The PDK used here is IHP SG13G2 with a modified .lib file: the timing, capacitance and power values were changed, while the .lef, .gds and wire RC files are unchanged. All results below are for the modified .lib, and differ from what the original PDK gives.

<file path="config.mk">
export PLATFORM = ihp-sg13g2
export DESIGN_NAME = vector_sweep_ctrl
export DESIGN_NICKNAME = d
export VERILOG_FILES = /design/src/rtl/vector_sweep_pkg.sv /design/src/rtl/resp_popcount.sv /design/src/rtl/vector_sweep_ctrl.sv
export SDC_FILE = /design/constraint.sdc
export NUM_CORES = 1
export LEC_CHECK = 0
export BUFFER_PORTS_ARGS = -buffer_cell sg13g2_buf_4
export CORE_MARGIN = 22
export CORE_UTILIZATION = 57
export CTS_BUF_LIST = sg13g2_buf_16
export DETAILED_ROUTE_END_ITERATION = 16
export GPL_ROUTABILITY_DRIVEN = 0
export GPL_TIMING_DRIVEN = 0
export LIB_FILES = /design/modified/sg13g2_stdcell_typ_1p20V_25C.lib
export PLACE_DENSITY = 0.81
export SETUP_SLACK_MARGIN = 0.1
export SYNTH_ARGS = -nofsm -noshare
export SYNTH_HDL_FRONTEND = slang
export SYNTH_HIERARCHICAL = 1
export SYNTH_SLANG_ARGS = --single-unit
</file>
<file path="constraint.sdc">
create_clock -name CK -period 3.9 [get_ports CK]
set_input_delay 0.78 -clock CK [delete_from_list [all_inputs] [get_ports CK]]
set_output_delay 0.78 -clock CK [all_outputs]
set_load 0.01 [all_outputs]
</file>
<file path="src/rtl/vector_sweep_pkg.sv">
// Shared types and helpers for the exhaustive vector sweep controller.
package vector_sweep_pkg;

    typedef enum logic [1:0] {
        StIdle,
        StSettle,
        StSample,
        StDone
    } state_t;

    function automatic int unsigned nv(input int unsigned n);
        return 32'd1 << n;
    endfunction

endpackage

</file>
<file path="src/rtl/resp_popcount.sv">
// Combinational count of bit positions where the captured response and golden word differ.
module resp_popcount #(
    parameter int unsigned W = 8
) (
    input  logic [W-1:0]         i_resp,
    input  logic [W-1:0]         i_golden,
    output logic [$clog2(W+1)-1:0] o_count
);

    localparam int unsigned CW = $clog2(W + 1);

    logic [W-1:0] w_diff;

    assign w_diff = i_resp ^ i_golden;

    always_comb begin
        o_count = '0;
        for (int i = 0; i < int'(W); i++) begin
            o_count = o_count + CW'(w_diff[i]);
        end
    end

endmodule

</file>
<file path="src/rtl/vector_sweep_ctrl.sv">
// Drives every input vector into a small combinational DUT, captures its output bit per vector
// and compares the resulting response word against a golden word latched at start.
module vector_sweep_ctrl
    import vector_sweep_pkg::*;
#(
    parameter int unsigned N_IN   = 3,
    parameter int unsigned SETTLE = 1
) (
    input  logic                  CK,
    input  logic                  reset,
    input  logic                  start,
    input  logic                  abort,
    input  logic [nv(N_IN)-1:0]   golden,
    input  logic                  dut_out,
    output logic [N_IN-1:0]       dut_in,
    output logic                  busy,
    output logic                  done,
    output logic                  valid,
    output logic [nv(N_IN)-1:0]   resp,
    output logic                  mismatch,
    output logic [N_IN:0]         err_count
);

    localparam int unsigned NV = nv(N_IN);
    localparam int unsigned CW = $clog2(SETTLE + 1);

    state_t          r_state, w_state_d;
    logic [N_IN-1:0] r_idx, w_idx_d;
    logic [CW-1:0]   r_cnt, w_cnt_d;
    logic [NV-1:0]   r_resp, w_resp_d;
    logic [NV-1:0]   r_golden, w_golden_d;
    logic            r_valid, w_valid_d;
    logic            r_mismatch, w_mismatch_d;
    logic [N_IN:0]   r_err, w_err_d;

    logic [NV-1:0]   w_resp_cap;
    logic [N_IN:0]   w_popcnt;
    logic            w_last_vec;

    // Response word as it will look once the current sample is written.
    always_comb begin
        w_resp_cap        = r_resp;
        w_resp_cap[r_idx] = dut_out;
    end

    assign w_last_vec = (r_idx == N_IN'(NV - 1));

    resp_popcount #(
        .W (NV)
    ) u_popcount (
        .i_resp   (w_resp_cap),
        .i_golden (r_golden),
        .o_count  (w_popcnt)
    );

    always_comb begin
        w_state_d    = r_state;
        w_idx_d      = r_idx;
        w_cnt_d      = r_cnt;
        w_resp_d     = r_resp;
        w_golden_d   = r_golden;
        w_valid_d    = r_valid;
        w_mismatch_d = r_mismatch;
        w_err_d      = r_err;

        unique case (r_state)
            StIdle: begin
                if (start) begin
                    w_golden_d   = golden;
                    w_resp_d     = '0;
                    w_valid_d    = 1'b0;
                    w_mismatch_d = 1'b0;
                    w_err_d      = '0;
                    w_idx_d      = '0;
                    w_cnt_d      = '0;
                    w_state_d    = StSettle;
                end
            end
            StSettle: begin
                if (abort) begin
                    w_state_d = StIdle;
                end else if (r_cnt == CW'(SETTLE - 1)) begin
                    w_cnt_d   = '0;
                    w_state_d = StSample;
                end else begin
                    w_cnt_d = r_cnt + CW'(1);
                end
            end
            StSample: begin
                if (abort) begin
                    w_state_d = StIdle;
                end else begin
                    w_resp_d = w_resp_cap;
                    if (w_last_vec) begin
                        // Results are registered here so they appear alongside done.
                        w_valid_d    = 1'b1;
                        w_mismatch_d = (w_resp_cap != r_golden);
                        w_err_d      = w_popcnt;
                        w_state_d    = StDone;
                    end else begin
                        w_idx_d   = r_idx + N_IN'(1);
                        w_state_d = StSettle;
                    end
                end
            end
            StDone: begin
                w_state_d = StIdle;
            end
            default: begin
                w_state_d = StIdle;
            end
        endcase
    end

    always_ff @(posedge CK) begin
        if (reset) begin
            r_state    <= StIdle;
            r_idx      <= '0;
            r_cnt      <= '0;
            r_resp     <= '0;
            r_golden   <= '0;
            r_valid    <= 1'b0;
            r_mismatch <= 1'b0;
            r_err      <= '0;
        end else begin
            r_state    <= w_state_d;
            r_idx      <= w_idx_d;
            r_cnt      <= w_cnt_d;
            r_resp     <= w_resp_d;
            r_golden   <= w_golden_d;
            r_valid    <= w_valid_d;
            r_mismatch <= w_mismatch_d;
            r_err      <= w_err_d;
        end
    end

    assign busy      = (r_state == StSettle) || (r_state == StSample);
    assign done      = (r_state == StDone);
    assign dut_in    = busy ? r_idx : '0;
    assign valid     = r_valid;
    assign resp      = r_resp;
    assign mismatch  = r_mismatch;
    assign err_count = r_err;

endmodule

</file>
<file path="ihp-sg13g2_excerpts/config.mk">
# From ihp-sg13g2/config.mk (excerpt)
# The design's config.mk overrides what is set with ?=.
export DONT_USE_CELLS += \
sg13g2_lgcp_1 \
sg13g2_sighold \
sg13g2_slgcp_1 \
sg13g2_dfrbp_2
export IO_PLACER_V ?= Metal2
export IO_PLACER_H ?= Metal3
export CORE_MARGIN ?= 17.5
export PLACE_DENSITY ?= 0.65
export MIN_ROUTING_LAYER    ?= Metal2
export MAX_ROUTING_LAYER    ?= Metal5
</file>
<file path="ihp-sg13g2_excerpts/tech.lef">
# From ihp-sg13g2/lef/sg13g2_tech.lef (excerpt)
LAYER Metal1
  TYPE ROUTING ;
  DIRECTION HORIZONTAL ;
  PITCH 0.42 ;
  WIDTH 0.16 ;
END Metal1
LAYER Metal2
  TYPE ROUTING ;
  DIRECTION VERTICAL ;
  PITCH 0.48 ;
  WIDTH 0.20 ;
END Metal2
LAYER Metal3
  TYPE ROUTING ;
  DIRECTION HORIZONTAL ;
  PITCH 0.42 ;
  WIDTH 0.20 ;
END Metal3
LAYER Metal4
  TYPE ROUTING ;
  DIRECTION VERTICAL ;
  PITCH 0.48 ;
  WIDTH 0.20 ;
END Metal4
LAYER Metal5
  TYPE ROUTING ;
  DIRECTION HORIZONTAL ;
  PITCH 0.42 ;
  WIDTH 0.20 ;
END Metal5
# From ihp-sg13g2/lef/sg13g2_stdcell.lef (excerpt)
SITE CoreSite
  CLASS CORE ;
  SIZE 0.48 BY 3.78 ;
END CoreSite
</file>
<file path="ihp-sg13g2_excerpts/setRC.tcl">
# From ihp-sg13g2/setRC.tcl (excerpt)
# kohm/um and pF/um, for estimates until the routed wires are extracted.
set_layer_rc -layer Metal2 -resistance 2.53519E-03 -capacitance 1.69121E-04
set_layer_rc -layer Metal3 -resistance 1.54329E-03 -capacitance 1.82832E-04
set_layer_rc -layer Metal4 -resistance 6.31424E-04 -capacitance 1.66454E-04
set_layer_rc -layer Metal5 -resistance 6.84051E-04 -capacitance 8.57431E-05
set_wire_rc -signal -resistance 2.07259E-03 -capacitance 1.73072E-04
set_wire_rc -clock -resistance 2.48603E-03 -capacitance 1.44812E-04
</file>
<file path="ihp-sg13g2_excerpts/modified/cells.lib">
/* modified .lib (not the original values) */
/* Excerpt of the modified library that the flow read. It holds, for a selection of cell families,
   the type with the most total area after synthesis of run 1. It also covers part of the worst
   setup path after synthesis of run 1. Some of that path's arcs have their delay table, with only
   the index points near the path's slews and loads. Where several tables fit an arc's edges, the
   slowest sets its delay; tables that set no delay on this path are left out. Further tables are
   examples, with their first few index points only. Other cells, attributes and tables are omitted.
   */
/* /design/modified/sg13g2_stdcell_typ_1p20V_25C.lib (modified) */
library (sg13g2_stdcell_typ_1p20V_25C) {
  delay_model : table_lookup;
  capacitive_load_unit (1,pf);
  leakage_power_unit : "1pW";
  time_unit : "1ns";
  voltage_unit : "1V";
  nom_voltage : 1.2;
  power_lut_template (POWER_7x7ds1) {
    variable_1 : input_transition_time;
    variable_2 : total_output_net_capacitance;
  }
  lu_table_template (TIMING_DELAY_7x7ds1) {
    variable_1 : input_net_transition;
    variable_2 : total_output_net_capacitance;
  }
  power_lut_template (passive_POWER_7x1ds1) {
    variable_1 : input_transition_time;
  }
  cell (sg13g2_a21oi_1) {
    area : 9.072;
    cell_leakage_power : 165.992;
    pin (Y) {
      direction : "output";
      function : "!((A1*A2)+B1)";
    }
    pin (A1) {
      direction : "input";
      capacitance : 0.00271253;
    }
    pin (A2) {
      direction : "input";
      capacitance : 0.00274454;
    }
    pin (B1) {
      direction : "input";
      capacitance : 0.00259046;
    }
  }
  cell (sg13g2_a22oi_1) {
    area : 10.8486;
    pin (Y) {
      direction : "output";
      function : "!((A1*A2)+(B1*B2))";
      timing () {
        related_pin : "A1";
        timing_sense : negative_unate;
        timing_type : combinational;
        when : "(A2 * B1)";
        cell_rise (TIMING_DELAY_7x7ds1) {
          index_1 ("0.0186, 0.0966");
          index_2 ("0.001, 0.0234");
          values ( \
            "0.0448825, 0.154006", \
            "0.0680832, 0.18165" \
          );
        }
      }
    }
    pin (A1) {
      direction : "input";
      capacitance : 0.00279325;
    }
    pin (A2) {
      direction : "input";
      capacitance : 0.00278612;
    }
    pin (B1) {
      direction : "input";
      capacitance : 0.00273408;
    }
    pin (B2) {
      direction : "input";
      capacitance : 0.00271385;
    }
  }
  cell (sg13g2_and2_1) {
    area : 9.072;
    cell_leakage_power : 361.914;
    pin (X) {
      direction : "output";
      function : "(A*B)";
      timing () {
        related_pin : "A";
        timing_sense : positive_unate;
        timing_type : combinational;
        cell_rise (TIMING_DELAY_7x7ds1) {
          index_1 ("0.0186, 0.0966");
          index_2 ("0.001, 0.0234, 0.039");
          values ( \
            "0.0603307, 0.122925, 0.162694", \
            "0.0896234, 0.153103, 0.192804" \
          );
        }
      }
    }
    pin (A) {
      direction : "input";
      capacitance : 0.00292394;
    }
    pin (B) {
      direction : "input";
      capacitance : 0.00291654;
    }
  }
  cell (sg13g2_buf_1) {
    area : 7.2576;
    cell_leakage_power : 263.658;
    pin (X) {
      direction : "output";
      function : "A";
      timing () {
        related_pin : "A";
        timing_sense : positive_unate;
        timing_type : combinational;
        cell_rise (TIMING_DELAY_7x7ds1) {
          index_1 ("0.0186, 0.0966");
          index_2 ("0.001, 0.0234, 0.039, 0.0648");
          values ( \
            "0.0472159, 0.109549, 0.150946, 0.219278", \
            "0.0788256, 0.141767, 0.183231, 0.251455" \
          );
        }
      }
    }
    pin (A) {
      direction : "input";
      capacitance : 0.00228602;
    }
  }
  cell (sg13g2_dfrbpq_1) {
    area : 48.9888;
    cell_leakage_power : 1199.71;
    pin (Q) {
      direction : "output";
      function : "IQ";
      timing () {
        related_pin : "CLK";
        timing_sense : non_unate;
        timing_type : rising_edge;
        cell_rise (TIMING_DELAY_7x7ds1) {
          index_1 ("0.0186, 0.0966, 0.174");
          index_2 ("0.001, 0.0234, 0.039");
          values ( \
            "0.218837, 0.310178, 0.370821", \
            "0.271436, 0.363583, 0.424388", \
            "0.307373, 0.39935, 0.460139" \
          );
        }
      }
    }
    pin (CLK) {
      direction : "input";
      capacitance : 0.00254811;
      internal_power () {
        rise_power (passive_POWER_7x1ds1) {
          index_1 ("0.0186, 0.0966");
          values ( \
            "0.0161283, 0.0155643" \
          );
        }
      }
    }
    pin (D) {
      direction : "input";
      capacitance : 0.00130605;
    }
    pin (RESET_B) {
      direction : "input";
      capacitance : 0.00467973;
    }
    ff (IQ,IQN) {
      clear : "RESET_B'";
      clocked_on : "CLK";
      next_state : "D";
    }
  }
  cell (sg13g2_inv_1) {
    area : 5.4432;
    cell_leakage_power : 116.556;
    pin (Y) {
      direction : "output";
      function : "!(A)";
      timing () {
        related_pin : "A";
        timing_sense : negative_unate;
        timing_type : combinational;
        cell_rise (TIMING_DELAY_7x7ds1) {
          index_1 ("0.0186, 0.0966");
          index_2 ("0.001, 0.0234, 0.039");
          values ( \
            "0.0322866, 0.133288, 0.201175", \
            "0.0625384, 0.199985, 0.270577" \
          );
        }
      }
    }
    pin (A) {
      direction : "input";
      capacitance : 0.0030395;
    }
  }
  cell (sg13g2_mux2_1) {
    area : 18.144;
    cell_leakage_power : 302.997;
    pin (X) {
      direction : "output";
      function : "(!S*A0)+(S*A1)";
      timing () {
        related_pin : "A1";
        timing_sense : positive_unate;
        timing_type : combinational;
        cell_rise (TIMING_DELAY_7x7ds1) {
          index_1 ("0.0966, 0.174");
          index_2 ("0.001, 0.0234");
          values ( \
            "0.14215, 0.241689", \
            "0.171492, 0.27439" \
          );
        }
      }
    }
    pin (A0) {
      direction : "input";
      capacitance : 0.00305861;
    }
    pin (A1) {
      direction : "input";
      capacitance : 0.00317307;
    }
    pin (S) {
      direction : "input";
      capacitance : 0.00555534;
    }
  }
  cell (sg13g2_nand2_1) {
    area : 7.2576;
    cell_leakage_power : 194.177;
    pin (Y) {
      direction : "output";
      function : "!(A*B)";
    }
    pin (A) {
      direction : "input";
      capacitance : 0.00282821;
    }
    pin (B) {
      direction : "input";
      capacitance : 0.00291856;
    }
  }
  cell (sg13g2_nand2b_2) {
    area : 14.5152;
    pin (Y) {
      direction : "output";
      function : "!(!A_N*B)";
      timing () {
        related_pin : "B";
        timing_sense : negative_unate;
        timing_type : combinational;
        cell_fall (TIMING_DELAY_7x7ds1) {
          index_1 ("0.0966, 0.174, 0.3294");
          index_2 ("0.001, 0.0468");
          values ( \
            "0.0737936, 0.258972", \
            "0.09157, 0.313508", \
            "0.115695, 0.399307" \
          );
        }
      }
    }
    pin (A_N) {
      direction : "input";
      capacitance : 0.00215569;
    }
    pin (B) {
      direction : "input";
      capacitance : 0.00550335;
    }
  }
  cell (sg13g2_nor2_1) {
    area : 7.2576;
    cell_leakage_power : 206.48;
    pin (Y) {
      direction : "output";
      function : "!(A+B)";
      timing () {
        related_pin : "B";
        timing_sense : negative_unate;
        timing_type : combinational;
        cell_fall (TIMING_DELAY_7x7ds1) {
          index_1 ("0.0186, 0.0966");
          index_2 ("0.001, 0.0234");
          values ( \
            "0.0241326, 0.0811147", \
            "0.0475162, 0.131759" \
          );
        }
      }
      internal_power () {
        related_pin : "B";
        rise_power (POWER_7x7ds1) {
          index_1 ("0.0186, 0.0966, 0.174");
          index_2 ("0.001, 0.0234, 0.039");
          values ( \
            "0.00268379, 0.00318576, 0.00318878", \
            "0.00258356, 0.00288144, 0.00292411", \
            "0.0027687, 0.00285486, 0.00287774" \
          );
        }
      }
    }
    pin (A) {
      direction : "input";
      capacitance : 0.00307109;
    }
    pin (B) {
      direction : "input";
      capacitance : 0.00294825;
    }
  }
  cell (sg13g2_o21ai_1) {
    area : 9.072;
    cell_leakage_power : 187.427;
    pin (Y) {
      direction : "output";
      function : "!((A1+A2)*B1)";
      timing () {
        related_pin : "A1";
        timing_sense : negative_unate;
        timing_type : combinational;
        cell_rise (TIMING_DELAY_7x7ds1) {
          index_1 ("0.0186, 0.0966");
          index_2 ("0.001, 0.0234, 0.039");
          values ( \
            "0.0634994, 0.212446, 0.314435", \
            "0.0905809, 0.24323, 0.345488" \
          );
        }
      }
    }
    pin (A1) {
      direction : "input";
      capacitance : 0.00337155;
    }
    pin (A2) {
      direction : "input";
      capacitance : 0.0033406;
    }
    pin (B1) {
      direction : "input";
      capacitance : 0.00320963;
    }
  }
  cell (sg13g2_or2_1) {
    area : 9.072;
    cell_leakage_power : 243.577;
    pin (X) {
      direction : "output";
      function : "(A+B)";
      timing () {
        related_pin : "A";
        timing_sense : positive_unate;
        timing_type : combinational;
        cell_rise (TIMING_DELAY_7x7ds1) {
          index_1 ("0.0186, 0.0966, 0.174");
          index_2 ("0.001, 0.0234, 0.039");
          values ( \
            "0.054112, 0.117447, 0.159143", \
            "0.0897892, 0.153627, 0.195373", \
            "0.112797, 0.177469, 0.219177" \
          );
        }
      }
    }
    pin (A) {
      direction : "input";
      capacitance : 0.00266625;
    }
    pin (B) {
      direction : "input";
      capacitance : 0.00248089;
    }
  }
  cell (sg13g2_tiehi) {
    area : 7.2576;
    cell_leakage_power : 131.229;
    pin (L_HI) {
      direction : "output";
      function : "1";
    }
  }
  cell (sg13g2_xnor2_1) {
    area : 14.5152;
    cell_leakage_power : 438.226;
    pin (Y) {
      direction : "output";
      function : "!(A^B)";
      timing () {
        related_pin : "B";
        timing_sense : positive_unate;
        timing_type : combinational;
        when : "A";
        cell_rise (TIMING_DELAY_7x7ds1) {
          index_1 ("0.0966, 0.174, 0.3294");
          index_2 ("0.001, 0.0234");
          values ( \
            "0.150497, 0.252993", \
            "0.182519, 0.286356", \
            "0.227749, 0.335333" \
          );
        }
      }
      timing () {
        related_pin : "B";
        timing_sense : non_unate;
        timing_type : combinational;
        cell_rise (TIMING_DELAY_7x7ds1) {
          index_1 ("0.0966, 0.174, 0.3294");
          index_2 ("0.001, 0.0234, 0.039");
          values ( \
            "0.113159, 0.324334, 0.459804", \
            "0.139781, 0.375746, 0.512668", \
            "0.175812, 0.465747, 0.615309" \
          );
        }
      }
      internal_power () {
        related_pin : "B";
        rise_power (POWER_7x7ds1) {
          index_1 ("0.0186, 0.0966, 0.174");
          index_2 ("0.001, 0.0234, 0.039");
          values ( \
            "0.00835239, 0.00831768, 0.00812819", \
            "0.00799834, 0.00816388, 0.00812365", \
            "0.0080042, 0.00817851, 0.00812077" \
          );
        }
      }
    }
    pin (A) {
      direction : "input";
      capacitance : 0.00663371;
    }
    pin (B) {
      direction : "input";
      capacitance : 0.00600421;
    }
  }
}
</file>
The following results are with the modified .lib, not the original.
### Yosys cells after proc, flatten, opt, wreduce, memory -nomap -nowiden

Cells that the tools add are included.

* bits in registers: 28
* input bits: 13
* output and inout bits: 19
* logic and storage cells: 73

* add/sub/neg operators: 9
* order comparisons: 2
* eq/ne operators: 11
* mux-type cells: 31
* bitwise logic cells: 1
* reductions and logical operators: 11

Operators with widths (count)
* $add A4 B1 Y4: 6
* $mux W8: 2
* $pmux W8 S2: 1
* $mux W3: 4
* $mux W4: 3
* $mux W2: 5
* $ne A2 B2 Y1 const B: 5
* $bwmux W8: 1
* $mux W1: 8
* $ne A8 B8 Y1: 1
* $pmux W2 S4: 1
* $pmux W4 S2: 1
* $reduce_and A4 Y1: 2
* $xor A8 B8 Y8: 1
* $pmux W1 S2: 3
* $pmux W3 S2: 1
* $reduce_and A3 Y1: 2
* $eq A2 B2 Y1 const B: 2
* $lt A3 B4 Y1 const B: 1
* $reduce_and A2 Y1: 2
* $reduce_bool A2 Y1: 2
* $add A3 B1 Y3 const B: 1
* $demux W1 S3: 1
* $eq A3 B3 Y1 const B: 1
* 8 further kinds: 8

### Longest topological paths before layout

Gate-level depths: netlist of run 1.

* depth after elaboration: 16
* depth in mapped cells: 13
* depth with buffers taken out: 12

### By module

Netlist of run 1, hierarchy kept.

Modules (own cells, without submodules)
* vector_sweep_ctrl: instances 1, cells an instance 177, area an instance 2810.0 µm², seq. area each 1322.7 µm²
* resp_popcount: instances 1, cells an instance 39, area an instance 444.5 µm², seq. area each 0.0 µm²

### Worst setup path after synthesis of run 1

OpenSTA, ideal clock, no wires.

* path type: input -> register
* start: input port dut_out
* end: register r_err[1] (netlist: err_count[1])
* library setup time: 174 ps
* arrival time: 2877 ps
* data required time: 3726 ps
* slack: 848 ps
* stages on the path: 11
* path buffers: 1
* cell sequence: buf_1 > mux2_1 > xnor2_1 > xnor2_1 > xnor2_1 > xnor2_1 > nand2b_2 > xor2_1 > xnor2_1 > a22oi_1 > nor2_1

* elaborated cells between the ends (all ways): 12
* those cells by class: add/sub (7); mux (4); bitwise (1)

RTL lines
* start: declaration: RTL line vector_sweep_ctrl.sv:14 `input logic dut_out,`
* $bwmux W8: RTL line vector_sweep_ctrl.sv:43 `w_resp_cap[r_idx] = dut_out;`
* via w_resp_cap[3]: RTL line vector_sweep_ctrl.sv:36 `logic [NV-1:0] w_resp_cap;`
* $xor A8 B8 Y8: RTL line resp_popcount.sv:14 `assign w_diff = i_resp ^ i_golden;`
* $add A4 B1 Y4 (5 in a row): RTL line resp_popcount.sv:19 `o_count = o_count + CW'(w_diff[i]);`
* via w_popcnt[1]: RTL line vector_sweep_ctrl.sv:37 `logic [N_IN:0] w_popcnt;`
* $mux W4: RTL line vector_sweep_ctrl.sv:94 `if (w_last_vec) begin`
* $mux W4: RTL line vector_sweep_ctrl.sv:90 `if (abort) begin`
* $pmux W4 S2: RTL line vector_sweep_ctrl.sv:66 `unique case (r_state)`
* end signal: assignment: RTL line vector_sweep_ctrl.sv:133 `r_err <= w_err_d;`
* end: declaration: RTL line vector_sweep_ctrl.sv:34 `logic [N_IN:0] r_err, w_err_d;`

The timed path passes the listed nets, and every way through them passes these cells. The select of a mux whose other input is x is not followed.
A chain may end at the register's enable or synchronous reset.

### Worst setup path in the final report of run 1

* start: input port dut_out
* end: register r_err[1] (netlist: err_count[1])

* longest elaborated chain between the ends: 12

Ends and longest elaborated chain (RTL line)
* $bwmux W8: vector_sweep_ctrl.sv:43
* via w_resp_cap[1]: vector_sweep_ctrl.sv:36
* $xor A8 B8 Y8: resp_popcount.sv:14
* $add A1 B1 Y2: resp_popcount.sv:19
* $add A4 B1 Y4 (6 in a row): resp_popcount.sv:19
* via w_popcnt[1]: vector_sweep_ctrl.sv:37
* $mux W4: vector_sweep_ctrl.sv:94
* $mux W4: vector_sweep_ctrl.sv:90
* $pmux W4 S2: vector_sweep_ctrl.sv:66

The timed path passes the listed nets, and every way through them passes these cells. The select of a mux whose other input is x is not followed.

### Cells and area after synthesis of run 1, for the excerpt's cell types

Instances and area
* dfrbpq_1: count 27, area of all instances 1322.7 µm²
* xnor2_1: count 17, area of all instances 246.8 µm²
* nor2_1: count 32, area of all instances 232.2 µm²
* a21oi_1: count 18, area of all instances 163.3 µm²
* mux2_1: count 9, area of all instances 163.3 µm²
* a22oi_1: count 14, area of all instances 151.9 µm²
* nand2_1: count 16, area of all instances 116.1 µm²
* o21ai_1: count 12, area of all instances 108.9 µm²
* and2_1: count 7, area of all instances 63.5 µm²
* buf_1: count 7, area of all instances 50.8 µm²
* or2_1: count 4, area of all instances 36.3 µm²
* inv_1: count 6, area of all instances 32.7 µm²
* nand2b_2: count 1, area of all instances 14.5 µm²
* tiehi: count 1, area of all instances 7.3 µm²
* types not in the excerpt (17): count 45, area of all instances 544.3 µm²
* total: count 216, area of all instances 3254.5 µm²

### Cell delays on the worst setup path before layout of run 1

OpenSTA, ideal clock, no wires.

* path type: input -> register
* arrival at the input port: 0.7800 ns

Arc by arc
* buf_1: timing arc A -> X, edges rise -> rise, input transition 0.0000 ns, fanout 10, output load 0.0375 pF, cell delay 0.1393 ns
* mux2_1: timing arc A1 -> X, edges rise -> rise, input transition 0.1524 ns, fanout 3, output load 0.0130 pF, cell delay 0.2178 ns
* xnor2_1: timing arc A -> Y, edges rise -> rise, input transition 0.0964 ns, fanout 3, output load 0.0126 pF, cell delay 0.2288 ns
* xnor2_1: timing arc B -> Y, edges rise -> rise, input transition 0.2082 ns, fanout 1, output load 0.0060 pF, cell delay 0.2160 ns
* xnor2_1: timing arc B -> Y, edges rise -> rise, input transition 0.1636 ns, fanout 5, output load 0.0182 pF, cell delay 0.3144 ns
* xnor2_1: timing arc A -> Y, edges rise -> rise, input transition 0.2871 ns, fanout 3, output load 0.0150 pF, cell delay 0.3291 ns
* nand2b_2: timing arc B -> Y, edges rise -> fall, input transition 0.2652 ns, fanout 3, output load 0.0116 pF, cell delay 0.1658 ns
* xor2_1: timing arc B -> X, edges fall -> fall, input transition 0.1291 ns, fanout 1, output load 0.0060 pF, cell delay 0.2027 ns
* xnor2_1: timing arc B -> Y, edges fall -> fall, input transition 0.1100 ns, fanout 1, output load 0.0028 pF, cell delay 0.1727 ns
* a22oi_1: timing arc A1 -> Y, edges fall -> rise, input transition 0.0689 ns, fanout 1, output load 0.0030 pF, cell delay 0.0700 ns
* nor2_1: timing arc B -> Y, edges rise -> fall, input transition 0.0708 ns, fanout 1, output load 0.0013 pF, cell delay 0.0408 ns

* arrival time: 2.8772 ns
* data required time: 3.7255 ns
* slack: 0.8483 ns

The following results are with the modified .lib, not the original.
==> results of run 1 <==
worst max-delay path: stages:
cell	delay, ps
buf_4	70
buf_1	100
buf_1	190
mux2_1	230
xnor2_1	320
xnor2_1	270
xnor2_1	400
xnor2_1	410
nand2b_2	200
xor2_1	220
xnor2_1	180
a22oi_1	80
nor2_1	50
area by class of cell:
type,instances,area share (%)
inverters,6,0.779
clock buffers,5,5.41
tie cells,27,4.68
clock inverters,1,0.130
repair buffers,41,12.3
multi-input cells,172,42.1
flip-flops and latches,27,31.6
plain buffers,10,3.07
cell usage after synthesis (7+ instances only):
cell type  count
mux2_1         9
nor3_1         9
xnor2_1       17
dfrbpq_1      27
a22oi_1       14
nor2_1        32
and2_1         7
xor2_1         7
o21ai_1       12
a21oi_1       18
buf_1          7
nand2b_1      11
nand2_1       16
state kept, by name, indices dropped and copies added (netlist names):
| name | flops |
|---|---|
| err_count | 4 |
| mismatch | 1 |
| r_golden | 8 |
| r_idx | 3 |
| r_state | 2 |
| resp | 8 |
| valid | 1 |
final timing paths:
check | startpoint | cells past startpoint | end | slack [ps]
worst min-delay path | err_count[1]$_SDFFE_PP0P_ | 2 | err_count[1]$_SDFFE_PP0P_ | 380
worst max register to register | r_idx[2]$_SDFFE_PP0P_ | 14 | err_count[1]$_SDFFE_PP0P_ | 460
worst min register to register | err_count[1]$_SDFFE_PP0P_ | 2 | err_count[1]$_SDFFE_PP0P_ | 380
worst max-delay path | dut_out | 13 | err_count[1]$_SDFFE_PP0P_ | 370
stage by stage:
stage          instances  setup WS [ps]  area, um2
5_1_grt              289            104       4190
2_1_floorplan        242            848       3440
3_5_place_dp         283            316       3960
3_3_place_gp         272            432       3880
4_1_cts              289            428       4190
6_report             289            366       4190
cell families after synthesis:
| logic type | after synthesis | share of synthesized area, % |
|---|---|---|
| compound gates | 47 | 14.3 |
| other cells | 1 | 0.223 |
| buf+inv | 16 | 4.96 |
| simple gates | 92 | 24.1 |
| mux | 9 | 5.02 |
| xor+xnor | 24 | 10.7 |
| flops | 27 | 40.6 |
layer usage:
metal   vias up  GRT usage (%)  part of all wire [%]
Metal1      881              -                     -
Metal2      747           17.6                    52
Metal3       34           11.3                    45
Metal4        0              0                   2.9
Metal5        -              0                     0
power by group:
part,switching [W],internal (W)
Sequential,0.00000475,0.000559
Combinational,0.0000438,0.0000364
Clock,0.0000756,0.000231
==> summary by stage, run 1 <==
Outcome
The run finished with clean final reports.

Global routing
The via count of the first global-routing pass was 1,728. The first global-routing pass estimated 10,900 um of wire. The maximum number of pins on one net before global-route repair is 9.

The leftover overflow at the end of global routing is 0. Global routing used around 7.0% of the available tracks across all layers. The number of antenna violations at the first check in global routing is 0.

Drt
Wire segments on Metal4 add up to 198 um in the final route. The first detailed-routing pass ran for 4 iterations. Dividing the detail-routed wire length by the instance count gives roughly 24 um.

The remaining antenna violation count is 0. The final route contains 1,662 vias. After detailed routing, the total wire length is between 6000 and 7000 um.

The Metal3 wire length is about 3100 um. For this block, wires on Metal2 add up to roughly 3600 um. The violation count after the first detailed-routing iteration is 109. In the routed layout, each cell is associated on average with a via count of 5.75. In the routed design, unresolved DRC markers number 0.

Yosys
The largest area contributor in the netlist is dfrbpq_1. The most used flip-flop cell after synthesis is dfrbpq_1. Synthesis handed over a netlist of 216 instances. The proportion of synthesized chip area in sequential cells is about two fifths.

After synthesis, the largest area contributor takes up roughly two fifths of total cell area. In this run, synthesis produced a sequential element count of 27. The number of library cell types mapped by synthesis is 31. By area the synthesized netlist is led by dfrbpq_1 (41%), xnor2_1 (7.6%), nor2_1 (7.1%), a21oi_1 (5.0%), mux2_1 (5.0%). The average instance in the mapped netlist occupies 15.1 um2. The Yosys warning count is 4.

The cell area after synthesis is roughly 0.0033 mm2.

Clocking
The cts-stage hold buffer count is 0. The tree built by TritonCTS fans out to 27 sinks. In this run the clock root is driven by a buf_16. The later pin in the worst-skew pair is clocked with a latency of 130 ps. Clock-pin slew was measured on the worst setup and hold paths at 20 ps. The maximum clock insertion buffer count is 2. Buffers inserted during clock tree synthesis total 5. The H-tree was split into 2 levels. After clock tree synthesis, the repair step resized 0 gates. TritonCTS built the clock tree. Once the clock tree was built, the setup fixing pass inserted 0 buffers.

Setup path
The required time at the worst-slack endpoint is 3850 ps. STA classifies the critical path startpoint as an input port. Along the worst path, the maximum fanout reaches 8. The worst setup path is of the input port to flip-flop kind.

The critical path arrival is 3490 ps. The kind of end point of the critical path is a flip-flop.

Floorplanning
The x dimension of the die is 120 um. The number of tapcells is 0. For this configuration, the core starts out at a cell density of about 60%. During I/O placement, the number of pins put on the boundary was 32. The die area is between 0.01 and 0.015 mm2. The core outline area is 0.00541 mm2. The total number of placement rows is 19. The die is 120 um tall.

Finish
Leaving out fill and tap cells, the most frequent cell in the layout is nor2_1. The area used by multi-input combinational logic is 0.00176 mm2. The sequential cells in the finished layout cover a total of 0.00132 mm2. The number of inserted filler cells in the final layout is approximately 240. The final core utilization is 77.4%. From synthesis to final layout, the design area changed by 28.8%. The repair_antennas step left the layout with diodes totalling 0.

The number of nets in the final layout is approximately 300. The library cells used most frequently in the layout, excluding fill and tap cells, are nor2_1 (32), buf_4 (30), dfrbpq_1 (27), tiehi (27). The share of post-route cells with drive strength above 1 is 14.2%.

Timing
The shortest period the worst path allows is 3530 ps. The max-slew headroom at the worst pin is between 80 and 90%. The final number of max-transition violations is 0. The transition time of the tightest slew-check pin is roughly 440 ps.

The total count of hold-check failures in the final report was 0. Hold is met by 384 ps. The largest clock skew in the final design is 1.06 ps. The max-fanout violation count is 0. Setup repair after global routing left no endpoint under its margin. The timing-limited maximum frequency is 283 MHz.

The number of failing setup endpoints in the final timing report is 0. The worst path uses 90.6% of the clock period. The summed negative setup slack over all endpoints is 0 ps.

Min path
In this run the worst hold path is classified as flip-flop to flip-flop.

Power
For this design the static power due to leakage is 236 nW. Power spread over the standard cell area amounts to about 230 mW/mm2. Across the VDD grid, the largest voltage drop is 2.17 mV. The overall power consumption is around 0.00095 W.

Flow run
The count of maximum capacitance violations is 0.

Placement
In this run the tool buffered the top-level ports with 30 buffer cells. The HPWL reported at the end of detailed placement is 5410 um.
(Power assumes the default switching activity.)
==> run 2, diff against run 1 <==
- CORE_ASPECT_RATIO: unset -> 1.5
- CORE_UTILIZATION: 57 -> 25
- PLACE_DENSITY: 0.81 -> unset
The following results are with the modified .lib, not the original.
==> run 2 against run 1 <==
Effect of this change: first-iteration DRC count rose by 44%; non-clock buffer count rose by 2; die area is 76% higher; core utilization shrank 44 points; maximum frequency up 4.3%; critical path type unchanged; critical path depth is 1 higher; wire length up 7.9%; highest routed layer unchanged; via count is 3.5% higher; flip-flop and latch count unchanged; worst setup slack better by 150 ps; final cell count up 0.69%.
==> summary by stage, run 2 (same netlist as run 1, synthesis figures left out) <==
Global routing
The maximum number of pins on one net before global-route repair was 9 (unchanged). The number of antenna violations at the first check in global routing was 0 (unchanged). The overall fraction of global-route tracks in use is 4.14% (was 7.01%). The leftover overflow at the end of global routing is 0 (unchanged).

The via count of the first global-routing pass is 1,609 (was 1,728). The global-route wire length before repair is 11,400 um (was 10,900 um).

Finish
Commonest cells after routing, fill and taps aside: nor2_1 (32), buf_4 (30), dfrbpq_1 (27), tiehi (27), buf_1 (19) (was nor2_1 (32), buf_4 (30), dfrbpq_1 (27), tiehi (27)). The share of post-route cells with drive strength above 1 is 14.4% (was 14.2%). The finished layout cell area came to 0.00421 mm2 (was 0.00419 mm2). The final antenna diode count is 0 (unchanged). The layout overhead on the synthesized area was 29.3% (was 28.8%). The most common library cell in the layout ignoring fill and taps is nor2_1 (unchanged). The number of nets in the final layout is 305 (was 303).

Drt
The Metal3 wire length was 2470 um (was 3060 um). The Metal4 layer wire length in the routed design came to 653 um (was 198 um). The total number of vias is 1,721 (was 1,662).

The DRC violations left is 0 (unchanged). The detailed-route wire length is 7370 um (was 6830 um). The remaining antenna violation count was 0 (unchanged). The average wire length per cell after detail routing is 25.3 um (was 23.6 um). The number of detailed-routing iterations run before antenna repair is 4 (unchanged). The Metal2 layer wirelength in the final routing came to 4240 um (was 3570 um). The detail-routed via count per cell is 5.91 (was 5.75). The violation count after the first detailed-routing iteration is 157 (was 109).

Setup path
The critical path startpoint is dut_out (unchanged). The required time at the worst-slack endpoint is 3850 ps (about the same). The classification of the worst setup path is input port to flip-flop (unchanged). The reg-to-reg startpoint is r_idx[1]$_SDFFE_PP0P_ (was r_idx[2]$_SDFFE_PP0P_). The kind of end point of the critical path is a flip-flop (unchanged). Cell chain of the critical path: buf_4 -> buf_1 -> buf_1 -> mux2_1 -> xnor2_1 -> xnor2_1 -> xnor2_1 -> xnor2_1 -> buf_2 -> nand2b_2 -> xor2_1 -> xnor2_1 -> a22oi_1 -> nor2_1 (was buf_4 -> buf_1 -> buf_1 -> mux2_1 -> xnor2_1 -> xnor2_1 -> xnor2_1 -> xnor2_1 -> nand2b_2 -> xor2_1 -> xnor2_1 -> a22oi_1 -> nor2_1). The highest cell delay on the worst timing path is 400 ps (was 410 ps). The critical path arrival came to 3340 ps (was 3490 ps).

The dominant cell type by count on the critical path is xnor2_1 (unchanged). The kind of cell adding the most delay to the critical path is XOR/XNOR gates (unchanged). The maximum fanout count along the critical path is 8 (unchanged).

The startpoint type of the worst setup path is an input port (unchanged). The highest-delay cell along the critical path is xnor2_1 (unchanged). The critical path buffer and inverter count is 4 (was 3).

Timing
The final number of max-transition violations is 0 (unchanged). The post-route worst setup slack came to 512 ps (was 366 ps). The shortest period the worst path allows came to 3390 ps (was 3530 ps). The total count of hold-check failures in the final report is 0 (unchanged). Setup repair after global routing missed its margin: no (unchanged).

The summed negative setup slack over all endpoints is 0 ps (unchanged). The transition time of the tightest slew-check pin is 411 ps (was 437 ps). The max-fanout violation count is 0 (unchanged). The max-slew headroom at the worst pin is 83.6% (was 82.6%). The largest clock skew in the final design is 2.05 ps (was 1.06 ps). The share of the clock period used by the worst path after layout came to 86.9% (was 90.6%).

The timing-limited maximum frequency is 295 MHz (was 283 MHz). The number of failing setup endpoints in the final timing report was 0 (unchanged).

Floorplanning
The x dimension of the die is 137 um (was 120 um). The die area is 0.0252 mm2 (was 0.0143 mm2). The number of tapcells came to 0 (unchanged). The top-level I/O count was 32 (unchanged). The core outline area was 0.0126 mm2 (was 0.00541 mm2). The total number of placement rows is 36 (was 19). The die outline height was 184 um (was 120 um). The initial core utilization is 25.8% (was 60.1%).

Power
The leakage power is 1220 nW (was 236 nW). The fraction of power spent switching nets is 13.2% (was 13.1%). The cell internal power dissipation came to 0.000831 W (was 0.000826 W).

The register share of total power is 58.8% (was 59.3%). The areal power density over the cells is 228 mW/mm2 (was 227 mW/mm2). The net switching power figure came to 0.000127 W (was 0.000124 W).

The part of the power in combinational logic is 9.1% (was 8.4%). The proportion of power drawn by the clock network is 32.1% (was 32.2%). The overall power consumption was 0.000959 W (was 0.000951 W). The maximum vdd ir drop was 1.57 mV (was 2.17 mV).

Placement
The HPWL reported at the end of detailed placement is 6150 um (was 5410 um). The area of placed instances came to 0.00396 mm2 (unchanged). The count of buffers from port buffering is 30 (unchanged). The pre-CTS setup slack came to 240 ps (was 316 ps).

Flow run
The count of maximum capacitance violations was 0 (unchanged).

Clocking
The total CTS buffers is 5 (unchanged). The H-tree level count came to 2 (unchanged). The CTS tree is done (unchanged). The clock latency of the later-clocked register in the worst-skew pair came to 130 ps (about the same).

The cts-stage hold buffer count is 0 (unchanged). The post-CTS clock slew at the launch and capture registers of the worst setup and hold paths is 20 ps (about the same). The count of buffers added by post-CTS timing repair for setup is 0 (unchanged). The maximum clock insertion buffer count is 2 (unchanged).

The number of resized instances in the post-cts repair step is 0 (unchanged). The cell at the root of the clock tree is buf_16 (unchanged). The number of clock sinks is 27 (unchanged).

Min path
The kind of path behind the tightest hold check was flip-flop to flip-flop (unchanged). The startpoint of the most critical hold path is err_count[1]$_SDFFE_PP0P_ (unchanged).

Outcome
Result of the run: finished clean (unchanged).
==> run 2: worst register-to-register path: cells and delay by family (launching register included) <==
kind                      cells  stage delay [ps]
AOI/OAI and AO/OA             1               80
and+or+nand+nor               3              530
muxes                         1              320
xor gates and xnor gates      6             1500
DFF                           1              290
buffers and inverters         3              380
==> run 2: worst paths after layout <==
kind                                     to  slack, ps  cells after the start
setup / recovery  err_count[1]$_SDFFE_PP0P_        510                     14
hold / removal    err_count[1]$_SDFFE_PP0P_        380                      2
setup reg to reg  err_count[1]$_SDFFE_PP0P_        620                     14
hold reg to reg   err_count[1]$_SDFFE_PP0P_        380                      2
==> run 2: metal layers <==
metal | track usage, % | share of wire (%) | vias up
Metal5 | 0 | 0 | -
Metal4 | 0.244 | 8.9 | 0
Metal3 | 4.86 | 34 | 89
Metal2 | 12.6 | 58 | 741
Metal1 | - | - | 891
==> run 2: cell type report <==
type	count	area (um2)
Sequential cell	27	1320
Clock inverter	1	5.44
Clock buffer	5	227
Inverter	6	32.7
Multi-Input combinational cell	172	1760
Buffer	10	129
Timing Repair Buffer	43	532
Fill cell	857	8400
Tie cell	27	196
==> run 2: power by group through the flow <==
stage / sequential, W / clock [W] / combinational, W
3_3_place_gp: 0.000567 / 0 / 0.0000766
6_report: 0.000564 / 0.000308 / 0.0000874
5_1_grt: 0.000564 / 0.000321 / 0.0000967
3_5_place_dp: 0.000568 / 0 / 0.0000811
4_1_cts: 0.000564 / 0.000312 / 0.0000813
2_1_floorplan: 0.000566 / 0 / 0.0000554
==> run 2: stage by stage <==
step | util [%] | std cells | hold WS [ps]
finish | 33.4 | 291 | 381
floorplan | - | 242 | 385
global route | 33.4 | 291 | 403
global placement | 30.8 | 272 | 372
CTS | 33.2 | 289 | 385
detailed placement | 31.4 | 283 | 376
==> run 3, diff against run 2 <==
- GPL_TIMING_DRIVEN: 0 -> 1
The following results are with the modified .lib, not the original.
==> run 3 against run 2 <==
Effect of this change: hold slack is essentially flat; core utilization shrank 0.98 points; via count shrank 6.9%; global-route usage shrank 0.084 points; clock power is essentially flat; worst setup slack gained 140 ps; register-to-register slack gained 80 ps; final area shrank 2.9%; sequential power is essentially flat; sequential share of layout area grew 0.95 points; power shrank 0.65%; clock-buffer cell count is the same; highest routed layer unchanged.
==> summary by stage, run 3 (same netlist as run 1, synthesis figures left out) <==
Outcome
Result of the run: finished clean (unchanged).

Drt
The Metal3 wire length is 2280 um (was 2470 um). The Metal2 layer wirelength in the final routing was 4500 um (was 4240 um). The detail-routed via count per cell was 5.70 (was 5.91). The total number of vias is 1,603 (was 1,721). The average wire length per cell after detail routing is 25.4 um (was 25.3 um). The Metal4 layer wire length in the routed design came to 341 um (was 653 um).

The DRC violations left was 0 (unchanged). The number of detailed-routing iterations run before antenna repair is 4 (unchanged). The remaining antenna violation count is 0 (unchanged). The detailed-route wire length is 7130 um (was 7370 um).

The violation count after the first detailed-routing iteration is 83 (was 157).

Global routing
The leftover overflow at the end of global routing came to 0 (unchanged). The via count of the first global-routing pass is 1,582 (was 1,609). The number of antenna violations at the first check in global routing is 0 (unchanged).

The maximum number of pins on one net before global-route repair is 9 (unchanged). The global-route wire length before repair came to 11,100 um (was 11,400 um). The overall fraction of global-route tracks in use is 4.06% (was 4.14%).

Power
The proportion of power drawn by the clock network is 32.7% (was 32.1%). The areal power density over the cells is 233 mW/mm2 (was 228 mW/mm2). The part of the power in combinational logic is 8.1% (was 9.1%). The register share of total power came to 59.2% (was 58.8%). The fraction of power spent switching nets is 13.3% (was 13.2%). The cell internal power dissipation is 0.000825 W (was 0.000831 W). The leakage power was 1240 nW (was 1220 nW). The net switching power figure is 0.000127 W (about the same).

The maximum vdd ir drop was 2.18 mV (was 1.57 mV).

Clocking
The cell at the root of the clock tree is buf_16 (unchanged). The cts-stage hold buffer count is 0 (unchanged). The post-CTS clock slew at the launch and capture registers of the worst setup and hold paths is 20 ps (about the same). The H-tree level count is 2 (unchanged). The number of resized instances in the post-cts repair step came to 0 (unchanged). The number of clock sinks came to 27 (unchanged). The total CTS buffers is 5 (unchanged).

The clock latency of the later-clocked register in the worst-skew pair is 130 ps (about the same). The maximum clock insertion buffer count is 2 (unchanged). The count of buffers added by post-CTS timing repair for setup is 0 (unchanged). The CTS tree is done (unchanged).

Timing
The transition time of the tightest slew-check pin was 420 ps (was 411 ps). The max-slew headroom at the worst pin is 83.2% (was 83.6%). The timing-limited maximum frequency is 308 MHz (was 295 MHz). The largest clock skew in the final design was 1.65 ps (was 2.05 ps). The max-fanout violation count is 0 (unchanged). The final number of max-transition violations came to 0 (unchanged).

The number of failing setup endpoints in the final timing report is 0 (unchanged). Setup repair after global routing missed its margin: no (unchanged). The total count of hold-check failures in the final report is 0 (unchanged). The shortest period the worst path allows is 3250 ps (was 3390 ps). The share of the clock period used by the worst path after layout is 83.3% (was 86.9%). The summed negative setup slack over all endpoints came to 0 ps (unchanged).

Floorplanning
The top-level I/O count is 32 (unchanged). The number of tapcells is 0 (unchanged). The core outline area came to 0.0126 mm2 (unchanged). The die outline height is 184 um (unchanged). The die area is 0.0252 mm2 (unchanged). The x dimension of the die is 137 um (unchanged). The initial core utilization is 25.8% (unchanged). The total number of placement rows is 36 (unchanged).

Finish
The number of nets in the final layout was 295 (was 305). The layout overhead on the synthesized area is 25.5% (was 29.3%). The share of post-route cells with drive strength above 1 came to 13.9% (was 14.4%). The final antenna diode count was 0 (unchanged).

Commonest cells after routing, fill and taps aside: nor2_1 (32), buf_4 (31), dfrbpq_1 (27), tiehi (27), a21oi_1 (18) (was nor2_1 (32), buf_4 (30), dfrbpq_1 (27), tiehi (27), buf_1 (19)). The final core utilization was 32.4% (was 33.4%). The most common library cell in the layout ignoring fill and taps is nor2_1 (unchanged).

Setup path
The classification of the worst setup path is input port to flip-flop (unchanged). The kind of end point of the critical path is a flip-flop (unchanged). The critical path arrival is 3210 ps (was 3340 ps). The required time at the worst-slack endpoint is 3860 ps (was 3850 ps). The startpoint type of the worst setup path is an input port (unchanged). The register-to-register setup slack came to 700 ps (was 620 ps). The maximum fanout count along the critical path is 8 (unchanged).

Flow run
The count of maximum capacitance violations is 0 (unchanged).

Placement
The count of buffers from port buffering is 31 (was 30). The HPWL reported at the end of detailed placement is 5950 um (was 6150 um).

Min path
The kind of path behind the tightest hold check is flip-flop to flip-flop (unchanged).
-- run 3: cell types whose count changed in the layout (fill, tap and decap cells not counted) --
cell    change
buf_1       -7
buf_2       -2
buf_8       -1
buf_16      -1
buf_4       +1
-- run 3: layout make-up --
class	instances	area, um2
Fill cell	867	8520
Sequential cell	27	1320
Clock buffer	5	227
Clock inverter	1	5.44
Inverter	6	32.7
Multi-Input combinational cell	172	1760
Timing Repair Buffer	43	537
Tie cell	27	196
-- run 3: critical path: stages --
cell      delay [ps]
buf_4             80
buf_1            170
mux2_1           240
xnor2_1          250
xnor2_1          230
xnor2_1          380
xnor2_1          370
nand2b_2         190
xor2_1           220
xnor2_1          180
a22oi_1           80
nor2_1            50
-- run 3: per-layer routing --
metal,GRT usage (%),vias to the layer above,share of wire [%]
Metal1,-,872,-
Metal2,12.5,690,63
Metal3,4.72,41,32
Metal4,0.131,0,4.8
Metal5,0,-,0
-- run 3: through the flow --
| step | hold WS (ps) | cell area [um2] | total power (W) | std cells | worst slack (ps) |
|---|---|---|---|---|---|
| finish | 381 | 4080 | 0.000953 | 281 | 651 |
| CTS | 387 | 4080 | 0.000956 | 281 | 682 |
| floorplan | 385 | 3440 | 0.000622 | 242 | 848 |
| detailed placement | 378 | 3850 | 0.000645 | 275 | 536 |
| global placement | 373 | 3850 | 0.000644 | 275 | 631 |
| global route | 399 | 4080 | 0.000975 | 281 | 441 |
-- run 3: power groups by stage --
stage / Sequential, W / Clock (W) / Combinational, W
detailed placement: 0.000568 / 0 / 0.0000772
global placement: 0.000568 / 0 / 0.0000760
global route: 0.000564 / 0.000325 / 0.0000858
floorplan: 0.000566 / 0 / 0.0000554
finish: 0.000564 / 0.000311 / 0.0000775
CTS: 0.000564 / 0.000314 / 0.0000773
-- run 3: final timing paths --
path / start / endpoint / cells after the start
worst max register to register: r_idx[2]$_SDFFE_PP0P_ / err_count[1]$_SDFFE_PP0P_ / 13
worst min-delay path: err_count[1]$_SDFFE_PP0P_ / err_count[1]$_SDFFE_PP0P_ / 2
worst max-delay path: dut_out / err_count[1]$_SDFFE_PP0P_ / 12
worst min register to register: err_count[1]$_SDFFE_PP0P_ / err_count[1]$_SDFFE_PP0P_ / 2
